==> src/rtl/imem_loader.sv <==
// Byte-stream loader for the instruction memory: packs little-endian bytes into words, writes them from BASE_ADDR, then releases core_reset.
// Optional checksum trailer is compiled in with `define LOADER_CHECKSUM_EN.
module imem_loader #(
    parameter int unsigned                  ADDR_WIDTH = 32,
    parameter logic        [ADDR_WIDTH-1:0] BASE_ADDR  = ADDR_WIDTH'(32'h0100_0000),
    parameter int unsigned                  MAX_WORDS  = 1024,
    parameter int unsigned                  CNT_WIDTH  = 16
) (
    input  logic                  clock,
    input  logic                  reset,
    input  logic                  in_valid,
    input  logic [7:0]            in_data,
    output logic                  in_ready,
    output logic                  mem_wr_en,
    output logic [ADDR_WIDTH-1:0] mem_addr,
    output logic [31:0]           mem_wr_data,
    output logic [CNT_WIDTH-1:0]  words_loaded,
    output logic                  done,
    output logic                  error,
    output logic                  core_reset
);

    typedef enum logic [2:0] {
        S_HDR,
        S_LOAD,
        S_CSUM,
        S_DONE,
        S_ERR
    } state_t;

    state_t                state_q, state_d;
    logic [1:0]            byte_idx_q, byte_idx_d;
    logic [31:0]           shift_q, shift_d;
    logic [CNT_WIDTH-1:0]  n_words_q, n_words_d;
    logic                  in_ready_q, in_ready_d;
    logic                  mem_wr_en_q, mem_wr_en_d;
    logic [ADDR_WIDTH-1:0] mem_addr_q, mem_addr_d;
    logic [31:0]           mem_wr_data_q, mem_wr_data_d;
    logic [CNT_WIDTH-1:0]  words_loaded_q, words_loaded_d;
    logic                  done_q, done_d;
    logic                  error_q, error_d;
    logic                  core_reset_q, core_reset_d;
`ifdef LOADER_CHECKSUM_EN
    logic [31:0]           sum_q, sum_d;
`endif

    logic        xfer;
    logic [31:0] assembled;

    assign xfer      = in_valid && in_ready_q;
    // Incoming byte enters at the top, so after four bytes byte 0 sits in [7:0].
    assign assembled = {in_data, shift_q[31:8]};

    // NOTE: every signal gets its hold value first so no path through this block can infer a latch.
    always_comb begin
        state_d        = state_q;
        byte_idx_d     = byte_idx_q;
        shift_d        = shift_q;
        n_words_d      = n_words_q;
        mem_wr_en_d    = 1'b0;
        mem_addr_d     = mem_addr_q;
        mem_wr_data_d  = mem_wr_data_q;
        words_loaded_d = words_loaded_q;
        done_d         = done_q;
        error_d        = error_q;
        core_reset_d   = core_reset_q;
`ifdef LOADER_CHECKSUM_EN
        sum_d          = sum_q;
`endif

        if (xfer) begin
            shift_d    = assembled;
            byte_idx_d = byte_idx_q + 2'd1;
            if (byte_idx_q == 2'd3) begin
                case (state_q)
                    S_HDR: begin
                        if (assembled == 32'd0) begin
`ifdef LOADER_CHECKSUM_EN
                            state_d = S_CSUM;
`else
                            state_d      = S_DONE;
                            done_d       = 1'b1;
                            core_reset_d = 1'b0;
`endif
                        end else if (assembled > 32'(MAX_WORDS)) begin
                            state_d = S_ERR;
                            error_d = 1'b1;
                        end else begin
                            state_d   = S_LOAD;
                            n_words_d = CNT_WIDTH'(assembled);
                        end
                    end
                    S_LOAD: begin
                        mem_wr_en_d    = 1'b1;
                        mem_addr_d     = BASE_ADDR + ADDR_WIDTH'({words_loaded_q, 2'b00});
                        mem_wr_data_d  = assembled;
                        words_loaded_d = words_loaded_q + CNT_WIDTH'(1);
`ifdef LOADER_CHECKSUM_EN
                        sum_d          = sum_q + assembled;
                        if (words_loaded_d == n_words_q) state_d = S_CSUM;
`else
                        // done follows one cycle after this write pulse, via the S_DONE hold below.
                        if (words_loaded_d == n_words_q) state_d = S_DONE;
`endif
                    end
`ifdef LOADER_CHECKSUM_EN
                    S_CSUM: begin
                        if (assembled == sum_q) begin
                            state_d      = S_DONE;
                            done_d       = 1'b1;
                            core_reset_d = 1'b0;
                        end else begin
                            state_d = S_ERR;
                            error_d = 1'b1;
                        end
                    end
`endif
                    default: ;
                endcase
            end
        end

        if (state_q == S_DONE) begin
            done_d       = 1'b1;
            core_reset_d = 1'b0;
        end

        in_ready_d = (state_d == S_HDR) || (state_d == S_LOAD) || (state_d == S_CSUM);
    end

    // NOTE: sequential state uses non-blocking assignments so all flops update together at the edge.
    always_ff @(posedge clock) begin
        if (reset) begin
            state_q        <= S_HDR;
            byte_idx_q     <= 2'd0;
            shift_q        <= 32'd0;
            n_words_q      <= '0;
            in_ready_q     <= 1'b0;
            mem_wr_en_q    <= 1'b0;
            mem_addr_q     <= BASE_ADDR;
            mem_wr_data_q  <= 32'd0;
            words_loaded_q <= '0;
            done_q         <= 1'b0;
            error_q        <= 1'b0;
            core_reset_q   <= 1'b1;
`ifdef LOADER_CHECKSUM_EN
            sum_q          <= 32'd0;
`endif
        end else begin
            state_q        <= state_d;
            byte_idx_q     <= byte_idx_d;
            shift_q        <= shift_d;
            n_words_q      <= n_words_d;
            in_ready_q     <= in_ready_d;
            mem_wr_en_q    <= mem_wr_en_d;
            mem_addr_q     <= mem_addr_d;
            mem_wr_data_q  <= mem_wr_data_d;
            words_loaded_q <= words_loaded_d;
            done_q         <= done_d;
            error_q        <= error_d;
            core_reset_q   <= core_reset_d;
`ifdef LOADER_CHECKSUM_EN
            sum_q          <= sum_d;
`endif
        end
    end

    assign in_ready     = in_ready_q;
    assign mem_wr_en    = mem_wr_en_q;
    assign mem_addr     = mem_addr_q;
    assign mem_wr_data  = mem_wr_data_q;
    assign words_loaded = words_loaded_q;
    assign done         = done_q;
    assign error        = error_q;
    assign core_reset   = core_reset_q;

endmodule

==> config.mk <==
export PLATFORM = ihp-sg13g2
export DESIGN_NAME = imem_loader
export DESIGN_NICKNAME = d
export VERILOG_FILES = /design/src/rtl/imem_loader.sv
export SDC_FILE = /design/constraint.sdc
export NUM_CORES = 1
export LEC_CHECK = 0
export BUFFER_PORTS_ARGS = -buffer_cell sg13g2_buf_4
export CAP_MARGIN = 20
export CORE_MARGIN = 35
export CORE_UTILIZATION = 35
export DETAILED_ROUTE_END_ITERATION = 8
export GPL_ROUTABILITY_DRIVEN = 0
export PLACE_DENSITY = 0.59
export SETUP_SLACK_MARGIN = 0.4
export SKIP_CTS_REPAIR_TIMING = 1
export SLEW_MARGIN = 20
export SYNTH_ARGS = -nofsm -noshare
export SYNTH_HDL_FRONTEND = slang
export SYNTH_SLANG_ARGS = --single-unit
==> constraint.sdc <==
create_clock -name clock -period 3.85 [get_ports clock]
set_input_delay 0 -clock clock [delete_from_list [all_inputs] [get_ports clock]]
set_output_delay 0 -clock clock [all_outputs]
set_load 0.02 [all_outputs]
* Word level (Yosys, flattened, before mapping) *
Index checks and enable logic that the tools add are counted.

cells by class
  add/sub/neg operators = 3
  bitwise logic cells = 4
  $lt $le $gt $ge = 1
  muxes and demuxes = 17
  eq/ne operators = 6
  reductions and logical operators = 15

operators by type and width
  kind                                                                                number
  32-bit by 11-bit greater-than comparator with 1-bit output (second input constant)  1
  32-bit logical NOT                                                                  1
  25-bit by 18-bit adder with 26-bit output (first input constant)                    1
  16-bit by 1-bit adder with 16-bit output (second input constant)                    1
  16-bit == test                                                                      1
  3-bit two-way mux                                                                   5
  1-bit two-way mux                                                                   11
  5-bit AND reduction                                                                 2
  2-bit nonzero test                                                                  4
  3-bit by 1-bit == test with 1-bit output (second input constant)                    2
  3-bit by 2-bit == test with 1-bit output (second input constant)                    2
  3-bit logical NOT                                                                   2
  3-bit one-hot mux with 2 select lines                                               1
  1-bit NOT                                                                           4
  4-bit AND reduction                                                                 1
  3-bit AND reduction                                                                 1
  3-bit OR reduction                                                                  1
  2-bit by 1-bit adder with 2-bit output (second input constant)                      1
  2-bit == test (second input constant)                                               1
  1-bit logical OR                                                                    2
  1-bit logical AND                                                                   1

storage, ports and cells
  logic and storage cells = 58
  output and inout port bits = 85
  register bits = 138
  input port bits = 11

* Logic depth before layout (Yosys ltp) *
Gate-level depths: netlist of the first run.

  depth in word-level cells = 9
  depth in mapped cells = 9
  depth with buffers taken out = 7

* Least setup slack after synthesis of the first run *
No wires, ideal clock.

  path kind = register to register
  start point = register words_loaded_q[7] (netlist: words_loaded[7])
  end point = register state_q[1]
  setup slack = 2.470 ns
  library setup time = 0.125 ns
  path buffers = 1
  stages on the path, launching flop included = 9
  clock period less this slack = 1.380 ns
  arrival = 1.255 ns
  data required time = 3.725 ns
  cell sequence = dfrbpq_1 -> buf_8 -> nand4_1 -> nor4_1 -> mux2_1 -> o21ai_1 -> o21ai_1 -> o21ai_1 -> nor2b_1

between the ends
  longest elaborated chain between the ends = 6

RTL lines
  what                                      line  source
  start: declaration                        39    logic [CNT_WIDTH-1:0] words_loaded_q, words_loaded_d;
  start signal: assignment                  158   words_loaded_q <= words_loaded_d;
  16-bit by 1-bit adder with 16-bit output  97    words_loaded_d = words_loaded_q + CNT_WIDTH'(1);
  16-bit == test                            103   if (words_loaded_d == n_words_q) state_d = S_DONE;
  3-bit two-way mux                         103
  3-bit one-hot mux with 2 select lines     75    case (state_q)
  3-bit two-way mux                         74    if (byte_idx_q == 2'd3) begin
  3-bit two-way mux                         71    if (xfer) begin
  end signal: assignment                    150   state_q <= state_d;
  end: declaration                          31    state_t state_q, state_d;

No other way between the ends.
A chain may end at the register's enable or synchronous reset.

* Final worst setup path of the first run *
  start point = register byte_idx_q[0]
  end point = register mem_wr_data_q[17] (netlist: mem_wr_data[17])

between the ends
  longest elaborated chain between the ends = 2

RTL lines
  what                           line  source
  start: declaration             32    logic [1:0] byte_idx_q, byte_idx_d;
  start signal: assignment       151   byte_idx_q <= byte_idx_d;
  2-bit == test                  74
  3-bit AND reduction (no line)  --
  end signal: assignment         157   mem_wr_data_q <= mem_wr_data_d;
  end: declaration               38    logic [31:0] mem_wr_data_q, mem_wr_data_d;

No other way between the ends.

==> impl_metrics.json, run 1 <==
{
  "cts_root_buf": "buf_8",
  "fmax_mhz": 574,
  "hold_class": "in -> reg",
  "finClkSkew_ns": 0.00850,
  "viasPerCell": 5.24,
  "ys.flop_type": "dfrbpq_1",
  "postSynthAreaPerCell_sq_um": 16.5,
  "track_usage_pct": 5.05,
  "ys_top_cells_by_area": "dfrbpq_1, nand2_1, a21oi_1",
  "grt_overflow": 0,
  "synth_area_sq_um": 10100,
  "cts_tree": "built",
  "coreArea_sq_um": 28300,
  "status": "finished with violations",
  "fanout_violations": 1,
  "post-route-period-util_pct": 45.2,
  "dr.pass1.iters": 4,
  "fp.dieH_microns": 240,
  "finalSetupTns_ns": 0,
  "diodes": 0,
  "worst_slack_ns": 2.11,
  "hold_viol": 0,
  "endpoint_kind": "flop",
  "cts_made_buffers": 49,
  "post-place-ws_ns": 2.14,
  "dieArea_sq_um": 57600,
  "p_per_area_nw_per_um2": 250,
  "violations": "max-fanout violations",
  "r2r_end": "mem_wr_data[17]",
  "initial_core_util_pct": 35.8,
  "yosysWarningCount": 1,
  "routedWlPerCell_microns": 25.0,
  "synth_cell_types": 35,
  "routed_wirelength_microns": 21900,
  "maxSlewHeadroom_pct": 87.2,
  "worstRegToRegCells": 8,
  "synth_top_cell_by_area": "dfrbpq_1",
  "max-clock-path-buffers": 3,
  "grt_pass1_wl_microns": 33100,
  "row_count": 44,
  "multi_input_area_sq_um": 3810,
  "path_class": "reg -> reg",
  "taps": 0,
  "synth-seq-area-share_pct": 55.2,
  "netlist.area_leader.share_pct": 55.2,
  "worstReg2RegStart": "byte_idx_q[0]",
  "seq_area_sq_um": 5580,
  "leakagePower_nw": 998,
  "portBuffers": 79,
  "clkTransAtPathRegs_ns": 0.02,
  "area_delta_synth_final_pct": 34.4,
  "required_ns": 4.08,
  "syn_inst": 613,
  "critical_path_arrival_ns": 1.97,
  "hold_end": "n_words_q[4]",
  "antenna_found_initial": 0,
  "antenna_left": 0,
  "die-width_microns": 240,
  "cts.sinks": 114,
  "peakVddDrop_uv": 4340,
  "min_from": "reset",
  "min_period_ns": 1.74,
  "path_cells": "nand3b_1, nor4_1, buf_1, buf_1, buf_1, buf_1, nand2_1, a21oi_1",
  "drive_gt1_share_pct": 15.3,
  "cpPeakStageDelay_ns": 0.32,
  "tightest_slew_ns": 0.321,
  "worstPathMaxFanout": 8,
  "grt_max_degree": 17,
  "drv_slew": 0,
  "drtIter0Drc": 194,
  "num_vias": 4576,
  "ys_ff_latch": 114,
  "num-nets-final": 873,
  "dp_hpwl_microns": 17300,
  "worst_setup_path_start_kind": "flop",
  "setup_viol": 0,
  "rsz0062_at_grt": "false",
  "r2r_setup_slack_ns": 2.11,
  "crit_path_frequent_cell": "buf_1",
  "fillers": 1661,
  "hold_depth": 3,
  "htreeDepth": 5,
  "io_pins": 96,
  "drc": 0,
  "slowest_stage": "nor4_1",
  "grt_pass1_vias": 4731,
  "insertion_delay_ns": 0.37,
  "maxCapViolations": 0
}
[worst max path at each step]
stage                               start               to  slack (ns)  depth (start not counted)
after floorplan           words_loaded[7]       state_q[1]        2.47                          8
after global placement         state_q[1]     mem_addr[14]        2.20                          8
after detailed placement       state_q[1]  mem_wr_data[20]        2.14                          8
after CTS                   byte_idx_q[0]  mem_wr_data[17]        2.10                          8
after global routing             in_ready  mem_wr_data[17]        1.90                          8
final                       byte_idx_q[0]  mem_wr_data[17]        2.11                          8
[critical path: cells and delay by family, from the launching register on]
family / cells / cell delay [ns]
compound gates: 1 / 0.07
buf+inv: 4 / 0.76
flops: 1 / 0.20
simple gates: 3 / 0.57
[synthesized netlist by cell type (3+ instances only)]
cell,count
buf_1,45
inv_1,6
nand2_1,183
a21oi_1,95
nand4_1,9
xnor2_1,17
buf_8,11
nand3b_1,4
nor4_1,10
mux2_1,3
o21ai_1,7
dfrbpq_1,114
nor3_1,5
buf_2,8
nor2_1,31
xor2_1,17
and2_1,10
nand3_1,9
nor2b_1,6
[cell usage in the layout, fill, tap and decap left out, types with 15 or more instances in the layout]
cell type    n
dfrbpq_1   114
xnor2_1     17
nand2_1    183
buf_1       46
tiehi      115
a21oi_1     95
buf_16      16
nor2_1      31
buf_8       33
xor2_1      17
inv_1       20
buf_4       79
tielo       15
[layer usage]
metal / vias to the layer above / track usage (%) / routed length (microns)
Metal1: 2464 / - / -
Metal2: 2058 / 12.0 / 11700
Metal3: 54 / 8.49 / 9840
Metal4: 0 / 0 / 343
Metal5: - / 0 / 0
[cell families after synthesis]
group / synth area share (%)
XOR/XNOR: 4.88
flip-flops: 55.2
buffers and inverters: 6.98
other: 0.143
AO/OA/AOI/OAI: 9.50
AND/OR/NAND/NOR: 22.8
multiplexers: 0.538
[state kept, by name (all words and copies together) (netlist names)]
name / cells
mem_wr_data: 32
shift_q: 24
mem_addr: 16
n_words_q: 16
words_loaded: 16
state_q: 3
byte_idx_q: 2
core_reset: 1
done: 1
error: 1
in_ready: 1
mem_wr_en: 1
[where the power goes]
group          internal (W)  switching, W
sequential          0.00161    0.00000495
combinational     0.0000193     0.0000454
clock               0.00124      0.000479
[final cells by class]
| type | count | area share [%] |
|---|---|---|
| Tie cell | 130 | 6.94 |
| Inverter | 6 | 0.240 |
| Clock inverter | 14 | 0.560 |
| Sequential cell | 114 | 41.1 |
| Clock buffer | 49 | 11.1 |
| Multi-Input combinational cell | 426 | 28.0 |
| Timing Repair Buffer | 135 | 12.1 |
[metrics by stage]
stage	instances	power (W)	util, %	hold WS, ns	instance area (sq um)
2_1_floorplan	741	0.00167	-	0.106	11000
3_3_place_gp	801	0.00168	41.9	0.155	11900
3_5_place_dp	801	0.00168	41.9	0.151	11900
4_1_cts	864	0.00341	47.5	-0.240	13400
5_1_grt	874	0.00350	48.1	0.151	13600
6_report	874	0.00340	48.1	0.167	13600
No activity file was read; power rests on OpenSTA's default activity.
==> run 2, diff against run 1 <==
Settings changed: ABC_AREA set to 1, PLACE_DENSITY 0.59 to 0.6.
Clock period 3.85 ns to 1.7 ns, I/O delays scaled along.
==> run 2 against run 1 <==
Effect of this change: the flow finishes with violations (negative hold slack, max-fanout violations, negative setup slack); critical path depth up 6; area after synthesis down 5.3%; critical endpoint is now in_ready; first-iteration DRC count down 9.3%.
==> impl_metrics.json, run 2 <==
{
  "status": "finished with violations",
  "violations": "negative hold slack, max-fanout violations, negative setup slack",
  "largest_reg_flops": 32,
  "area_delta_synth_final_pct": 43.7,
  "diodes": 0,
  "routedWlPerCell_microns": 23.8,
  "postSynthAreaPerCell_sq_um": 16.5,
  "row_count": 43,
  "layout_common_cells": "tiehi, dfrbpq_1, a21oi_1",
  "synth_top_cell_by_area": "dfrbpq_1",
  "maxCapViolations": 0,
  "yosysWarningCount": 1,
  "path_delay_family": "simple AND/OR/NAND/NOR gates",
  "synth.area.mux_share_pct": 0,
  "synth_cell_types": 24,
  "path_cells": "nand3_1, nor3_2, nand4_1, nor3_2, buf_2, nand2_1, nand2_2, xnor2_1, nor2b_2, nand3_1, nor2b_2, nand3_1, nand2_2, a21oi_2",
  "fin_util_pct": 51.3,
  "antenna_left": 0,
  "drt-metal2-wl_microns": 11500,
  "die-width_microns": 236,
  "cpPeakStageDelay_ns": 0.20,
  "required_ns": 1.94,
  "path_class": "reg -> reg",
  "dr.pass1.iters": 4,
  "fmax_mhz": 580,
  "num-nets-final": 888,
  "synthTopCellsByCount": "dfrbpq_1, a21oi_1, o21ai_1",
  "syn_inst": 582,
  "drc": 0,
  "insertion_delay_ns": 0.37,
  "initial_core_util_pct": 35.7,
  "grt_max_degree": 17,
  "io_pins": 96,
  "finClkSkew_ns": 0.0104,
  "num_vias": 4648,
  "hold_viol": 1,
  "peakVddDrop_uv": 9880,
  "setup_viol": 2,
  "htreeDepth": 5,
  "worstPathMaxFanout": 4,
  "hold_class": "in -> reg",
  "worst_setup_path_start_kind": "flop",
  "slowest_stage": "dfrbpq_2",
  "portBuffers": 79,
  "ys.flop_type": "dfrbpq_1",
  "tightest_slew_ns": 0.211,
  "dp.cells": 804,
  "max-clock-path-buffers": 3,
  "min_period_ns": 1.73,
  "rsz0062_at_grt": "true",
  "grt_overflow": 0,
  "cts_tree": "built",
  "post-route-period-util_pct": 101,
  "drtIter0Drc": 176,
  "coreArea_sq_um": 26800,
  "worst_slack_ns": -0.0254,
  "whs_ns": -0.00199,
  "wl_metal4_microns": 270,
  "setup.worst_path.start": "words_loaded[0]",
  "fillers": 1556,
  "fin_total_pwr_w": 0.00779,
  "taps": 0,
  "synth-simple-area-share_pct": 10.2,
  "clkTransAtPathRegs_ns": 0.02,
  "cts_root_buf": "buf_8",
  "leakagePower_nw": 906,
  "stdcell_count": 889,
  "finalSetupTns_ns": -0.0424,
  "synth_compound_area_share_pct": 19.8,
  "viasPerCell": 5.23,
  "ys_top_cells_by_area": "dfrbpq_1, a21oi_1, o21ai_1",
  "metal3_length_microns": 9410,
  "worstReg2RegStart": "words_loaded[0]",
  "netlist.area_leader.share_pct": 58.3,
  "layout_commonest_cell": "tiehi",
  "synth_xor_area_share_pct": 2.57,
  "synth_comb_area_leader": "compound AO/OA/AOI/OAI gates",
  "grt_pass1_wl_microns": 31400,
  "grt_pass1_vias": 4662,
  "ys_ff_latch": 114,
  "crit_path_frequent_cell": "nand3_1",
  "drv_slew": 0,
  "endpoint_kind": "flop",
  "yosysMostFrequentCell": "dfrbpq_1",
  "drive_gt1_share_pct": 22.9,
  "p_per_area_nw_per_um2": 565,
  "antenna_found_initial": 0,
  "critical_path_arrival_ns": 1.97,
  "min_from": "in_valid",
  "dieArea_sq_um": 55500,
  "dp_hpwl_microns": 16400,
  "fp.dieH_microns": 236,
  "crit_buf_inv": 1,
  "cts.sinks": 114,
  "fanout_violations": 1,
  "cts_made_buffers": 49,
  "synth_area_sq_um": 9590,
  "post-place-ws_ns": -0.132,
  "synth-seq-area-share_pct": 58.3,
  "maxSlewHeadroom_pct": 91.6,
  "routed_wirelength_microns": 21200,
  "track_usage_pct": 4.99
}
==> run 2: cell types whose count changed after synthesis, moves of 5 or more <==
cell,delta
nor3_1,+7
nor4_1,-5
nor2_1,-19
buf_1,+7
inv_1,+72
nand3_1,+10
o21ai_1,+92
a21oi_1,+12
buf_2,-8
nand2_1,-146
buf_8,-10
xor2_1,-17
and2_1,-8
==> run 2: worst paths after layout <==
kind                     end  slack [ns]  depth (start not counted)
max reg2reg         in_ready       -0.03                         14
min reg2reg  mem_wr_data[29]        0.29                          2
min              shift_q[18]      -0.002                          4
max                 in_ready       -0.03                         14
==> run 2: cell families (layout without fill, tap and decap cells) <==
kind of cell	count (synthesis)	in the layout
AOI/OAI and AO/OA	208	208
xor gates and xnor gates	17	17
buffers and inverters	132	311
DFF	114	114
other	2	130
and+or+nand+nor	109	109
==> run 2: routing by layer <==
layer   GRT usage, %  share of wire, %  vias to the layer above
Metal4             0               1.3                        0
Metal3          8.34                44                       63
Metal2          12.0                54                     2081
Metal1             -                 -                     2504
Metal5             0                 0                        -
==> run 2: cell type report <==
cell class,instances,area [sq um],area share [%]
Tie cell,130,943,6.85
Clock buffer,49,1500,10.9
Timing Repair Buffer,170,1990,14.4
Clock inverter,14,76.2,0.553
Inverter,78,445,3.23
Sequential cell,114,5600,40.6
Multi-Input combinational cell,334,3220,23.4
==> run 2: worst register-to-register path, stage delays in order (launching register included) <==
cell,delay (ns)
dfrbpq_2,0.20
nand3_1,0.12
nor3_2,0.12
nand4_1,0.18
nor3_2,0.15
buf_2,0.11
nand2_1,0.06
nand2_2,0.05
xnor2_1,0.08
nor2b_2,0.12
nand3_1,0.11
nor2b_2,0.07
nand3_1,0.14
nand2_2,0.06
a21oi_2,0.05
==> run 2: metrics by stage <==
| step | hold slack [ns] | instance area, sq um |
|---|---|---|
| after global routing | 0.0125 | 13800 |
| after floorplan | 0.112 | 10500 |
| after global placement | 0.163 | 11800 |
| after CTS | -0.227 | 13300 |
| final | -0.00199 | 13800 |
| after detailed placement | 0.167 | 11800 |
==> run 2: report_power, final <==
group | internal [W] | switching [W] | total (W)
clock | 0.00281 | 0.00109 | 0.00390
sequential | 0.00368 | 0.0000223 | 0.00370
combinational | 0.0000560 | 0.000130 | 0.000187
total | 0.00654 | 0.00124 | 0.00779
==> run 3, diff against run 2 <==
Settings changed: CELL_PAD_IN_SITES_DETAIL_PLACEMENT set to 1, CELL_PAD_IN_SITES_GLOBAL_PLACEMENT set to 1, GPL_ROUTABILITY_DRIVEN 0 to unset, PLACE_DENSITY 0.6 to 0.71.
==> run 3 against run 2 <==
Effect of this change: the run still ends with negative hold slack, max-fanout violations, negative setup slack unresolved; design area grew 0.76%; register-to-register slack worse by 0.11 ns; sequential cell count is the same; largest cell class unchanged; highest routed layer unchanged.
==> impl_metrics.json, run 3 (synthesis gave the netlist of run 2 again) <==
{
  "num_vias": 4750,
  "finClkSkew_ns": 0.00944,
  "fanout_violations": 1,
  "place_area_sq_um": 11800,
  "die-width_microns": 236,
  "routed_wirelength_microns": 23400,
  "track_usage_pct": 5.47,
  "drt-metal2-wl_microns": 13000,
  "cts_root_buf": "buf_8",
  "fillers": 1814,
  "dp_hpwl_microns": 17800,
  "critical_path_arrival_ns": 2.08,
  "drive_gt1_share_pct": 22.4,
  "seq_area_sq_um": 5590,
  "routedWlPerCell_microns": 26.0,
  "row_count": 43,
  "p_sw_share_pct": 16.3,
  "rsz0062_at_grt": "true",
  "initial_core_util_pct": 35.7,
  "dp.cells": 810,
  "hold_viol": 1,
  "viasPerCell": 5.28,
  "cts_tree": "built",
  "layout_commonest_cell": "tiehi",
  "portBuffers": 79,
  "hold_class": "in -> reg",
  "leakagePower_nw": 820,
  "multi_input_area_sq_um": 3250,
  "drtIter0Drc": 199,
  "post-place-ws_ns": -0.174,
  "maxSlewHeadroom_pct": 90.2,
  "fin_area_sq_um": 13900,
  "htreeDepth": 5,
  "r2r_setup_slack_ns": -0.14,
  "whs_ns": -0.00272,
  "path_class": "reg -> reg",
  "area_delta_synth_final_pct": 44.8,
  "peakVddDrop_uv": 9780,
  "switchingPower_w": 0.00127,
  "diodes": 0,
  "antenna_found_initial": 0,
  "stdcell_count": 900,
  "insertion_delay_ns": 0.37,
  "drv_slew": 0,
  "taps": 0,
  "min_period_ns": 1.84,
  "fp.dieH_microns": 236,
  "violations": "negative hold slack, max-fanout violations, negative setup slack",
  "maxCapViolations": 0,
  "worst_setup_path_start_kind": "flop",
  "clkTransAtPathRegs_ns": 0.02,
  "dieArea_sq_um": 55500,
  "drc": 0,
  "grt_pass1_vias": 4997,
  "wl_metal4_microns": 288,
  "metal3_length_microns": 10100,
  "coreArea_sq_um": 26800,
  "finalSetupTns_ns": -0.262,
  "max-clock-path-buffers": 3,
  "worstPathMaxFanout": 4,
  "grt_overflow": 0,
  "post-route-period-util_pct": 108,
  "grt_max_degree": 17,
  "antenna_left": 0,
  "dr.pass1.iters": 4,
  "layout_common_cells": "tiehi, dfrbpq_1, a21oi_1, o21ai_1, inv_1",
  "largest_reg_flops": 32,
  "combPwrFrac_pct": 2.5,
  "required_ns": 1.94,
  "io_pins": 96,
  "internal_power_w": 0.00655,
  "clockPowerShare_pct": 50.2,
  "grt_pass1_wl_microns": 34500,
  "power_frac_seq_pct": 47.4,
  "fin_util_pct": 51.7,
  "setup_viol": 2,
  "endpoint_kind": "flop",
  "tightest_slew_ns": 0.245,
  "cts_made_buffers": 49,
  "place_congestion": 0.523,
  "p_per_area_nw_per_um2": 563,
  "cts.sinks": 114,
  "worst_slack_ns": -0.138,
  "status": "finished with violations",
  "fmax_mhz": 544,
  "num-nets-final": 899
}
==> run 3: metal layers <==
layer / track usage (%) / part of all wire [%]
Metal2: 13.4 / 56
Metal3: 8.84 / 43
Metal4: 0.118 / 1.2
Metal5: 0 / 0
==> run 3: final cells by class <==
cell class | instances | area share (%)
flip-flops and latches | 114 | 40.3
inverters | 78 | 3.21
clock inverters | 14 | 0.549
tie cells | 130 | 6.80
multi-input cells | 334 | 23.4
repair buffers | 181 | 14.9
clock buffers | 49 | 10.8
==> run 3: stage by stage <==
stage | power, W | hold WS (ns)
floorplan | 0.00384 | 0.112
global placement | 0.00389 | 0.164
detailed placement | 0.00389 | 0.171
CTS | 0.00783 | -0.227
global route | 0.00805 | 0.0150
finish | 0.00782 | -0.00272
==> run 3: power by group through the flow <==
stage / registers, W / logic (W) / clock network, W
floorplan: 0.00372 / 0.000122 / 0
global placement: 0.00373 / 0.000162 / 0
detailed placement: 0.00373 / 0.000165 / 0
CTS: 0.00370 / 0.000167 / 0.00397
global route: 0.00370 / 0.000219 / 0.00413
finish: 0.00370 / 0.000193 / 0.00392
==> run 3: final timing paths <==
path,start,endpoint,cells after the start
worst min-delay path,in_valid,byte_idx_q[1],5
worst max-delay path,words_loaded[0],in_ready,14
worst max register to register,words_loaded[0],in_ready,14
worst min register to register,error,error,2
==> run 3: critical path, cell delays in order (launching register included) <==
cell and delay (ns):
dfrbpq_2 0.20, nand3_1 0.14, nor3_2 0.12, nand4_1 0.11, buf_2 0.11, nor3_2 0.11
nand3_1 0.18, nor3_2 0.17, nand3_1 0.14, nand2_2 0.08, nand2_2 0.06, nand2_2 0.03
nand3_1 0.14, nand2_2 0.06, a21oi_2 0.05
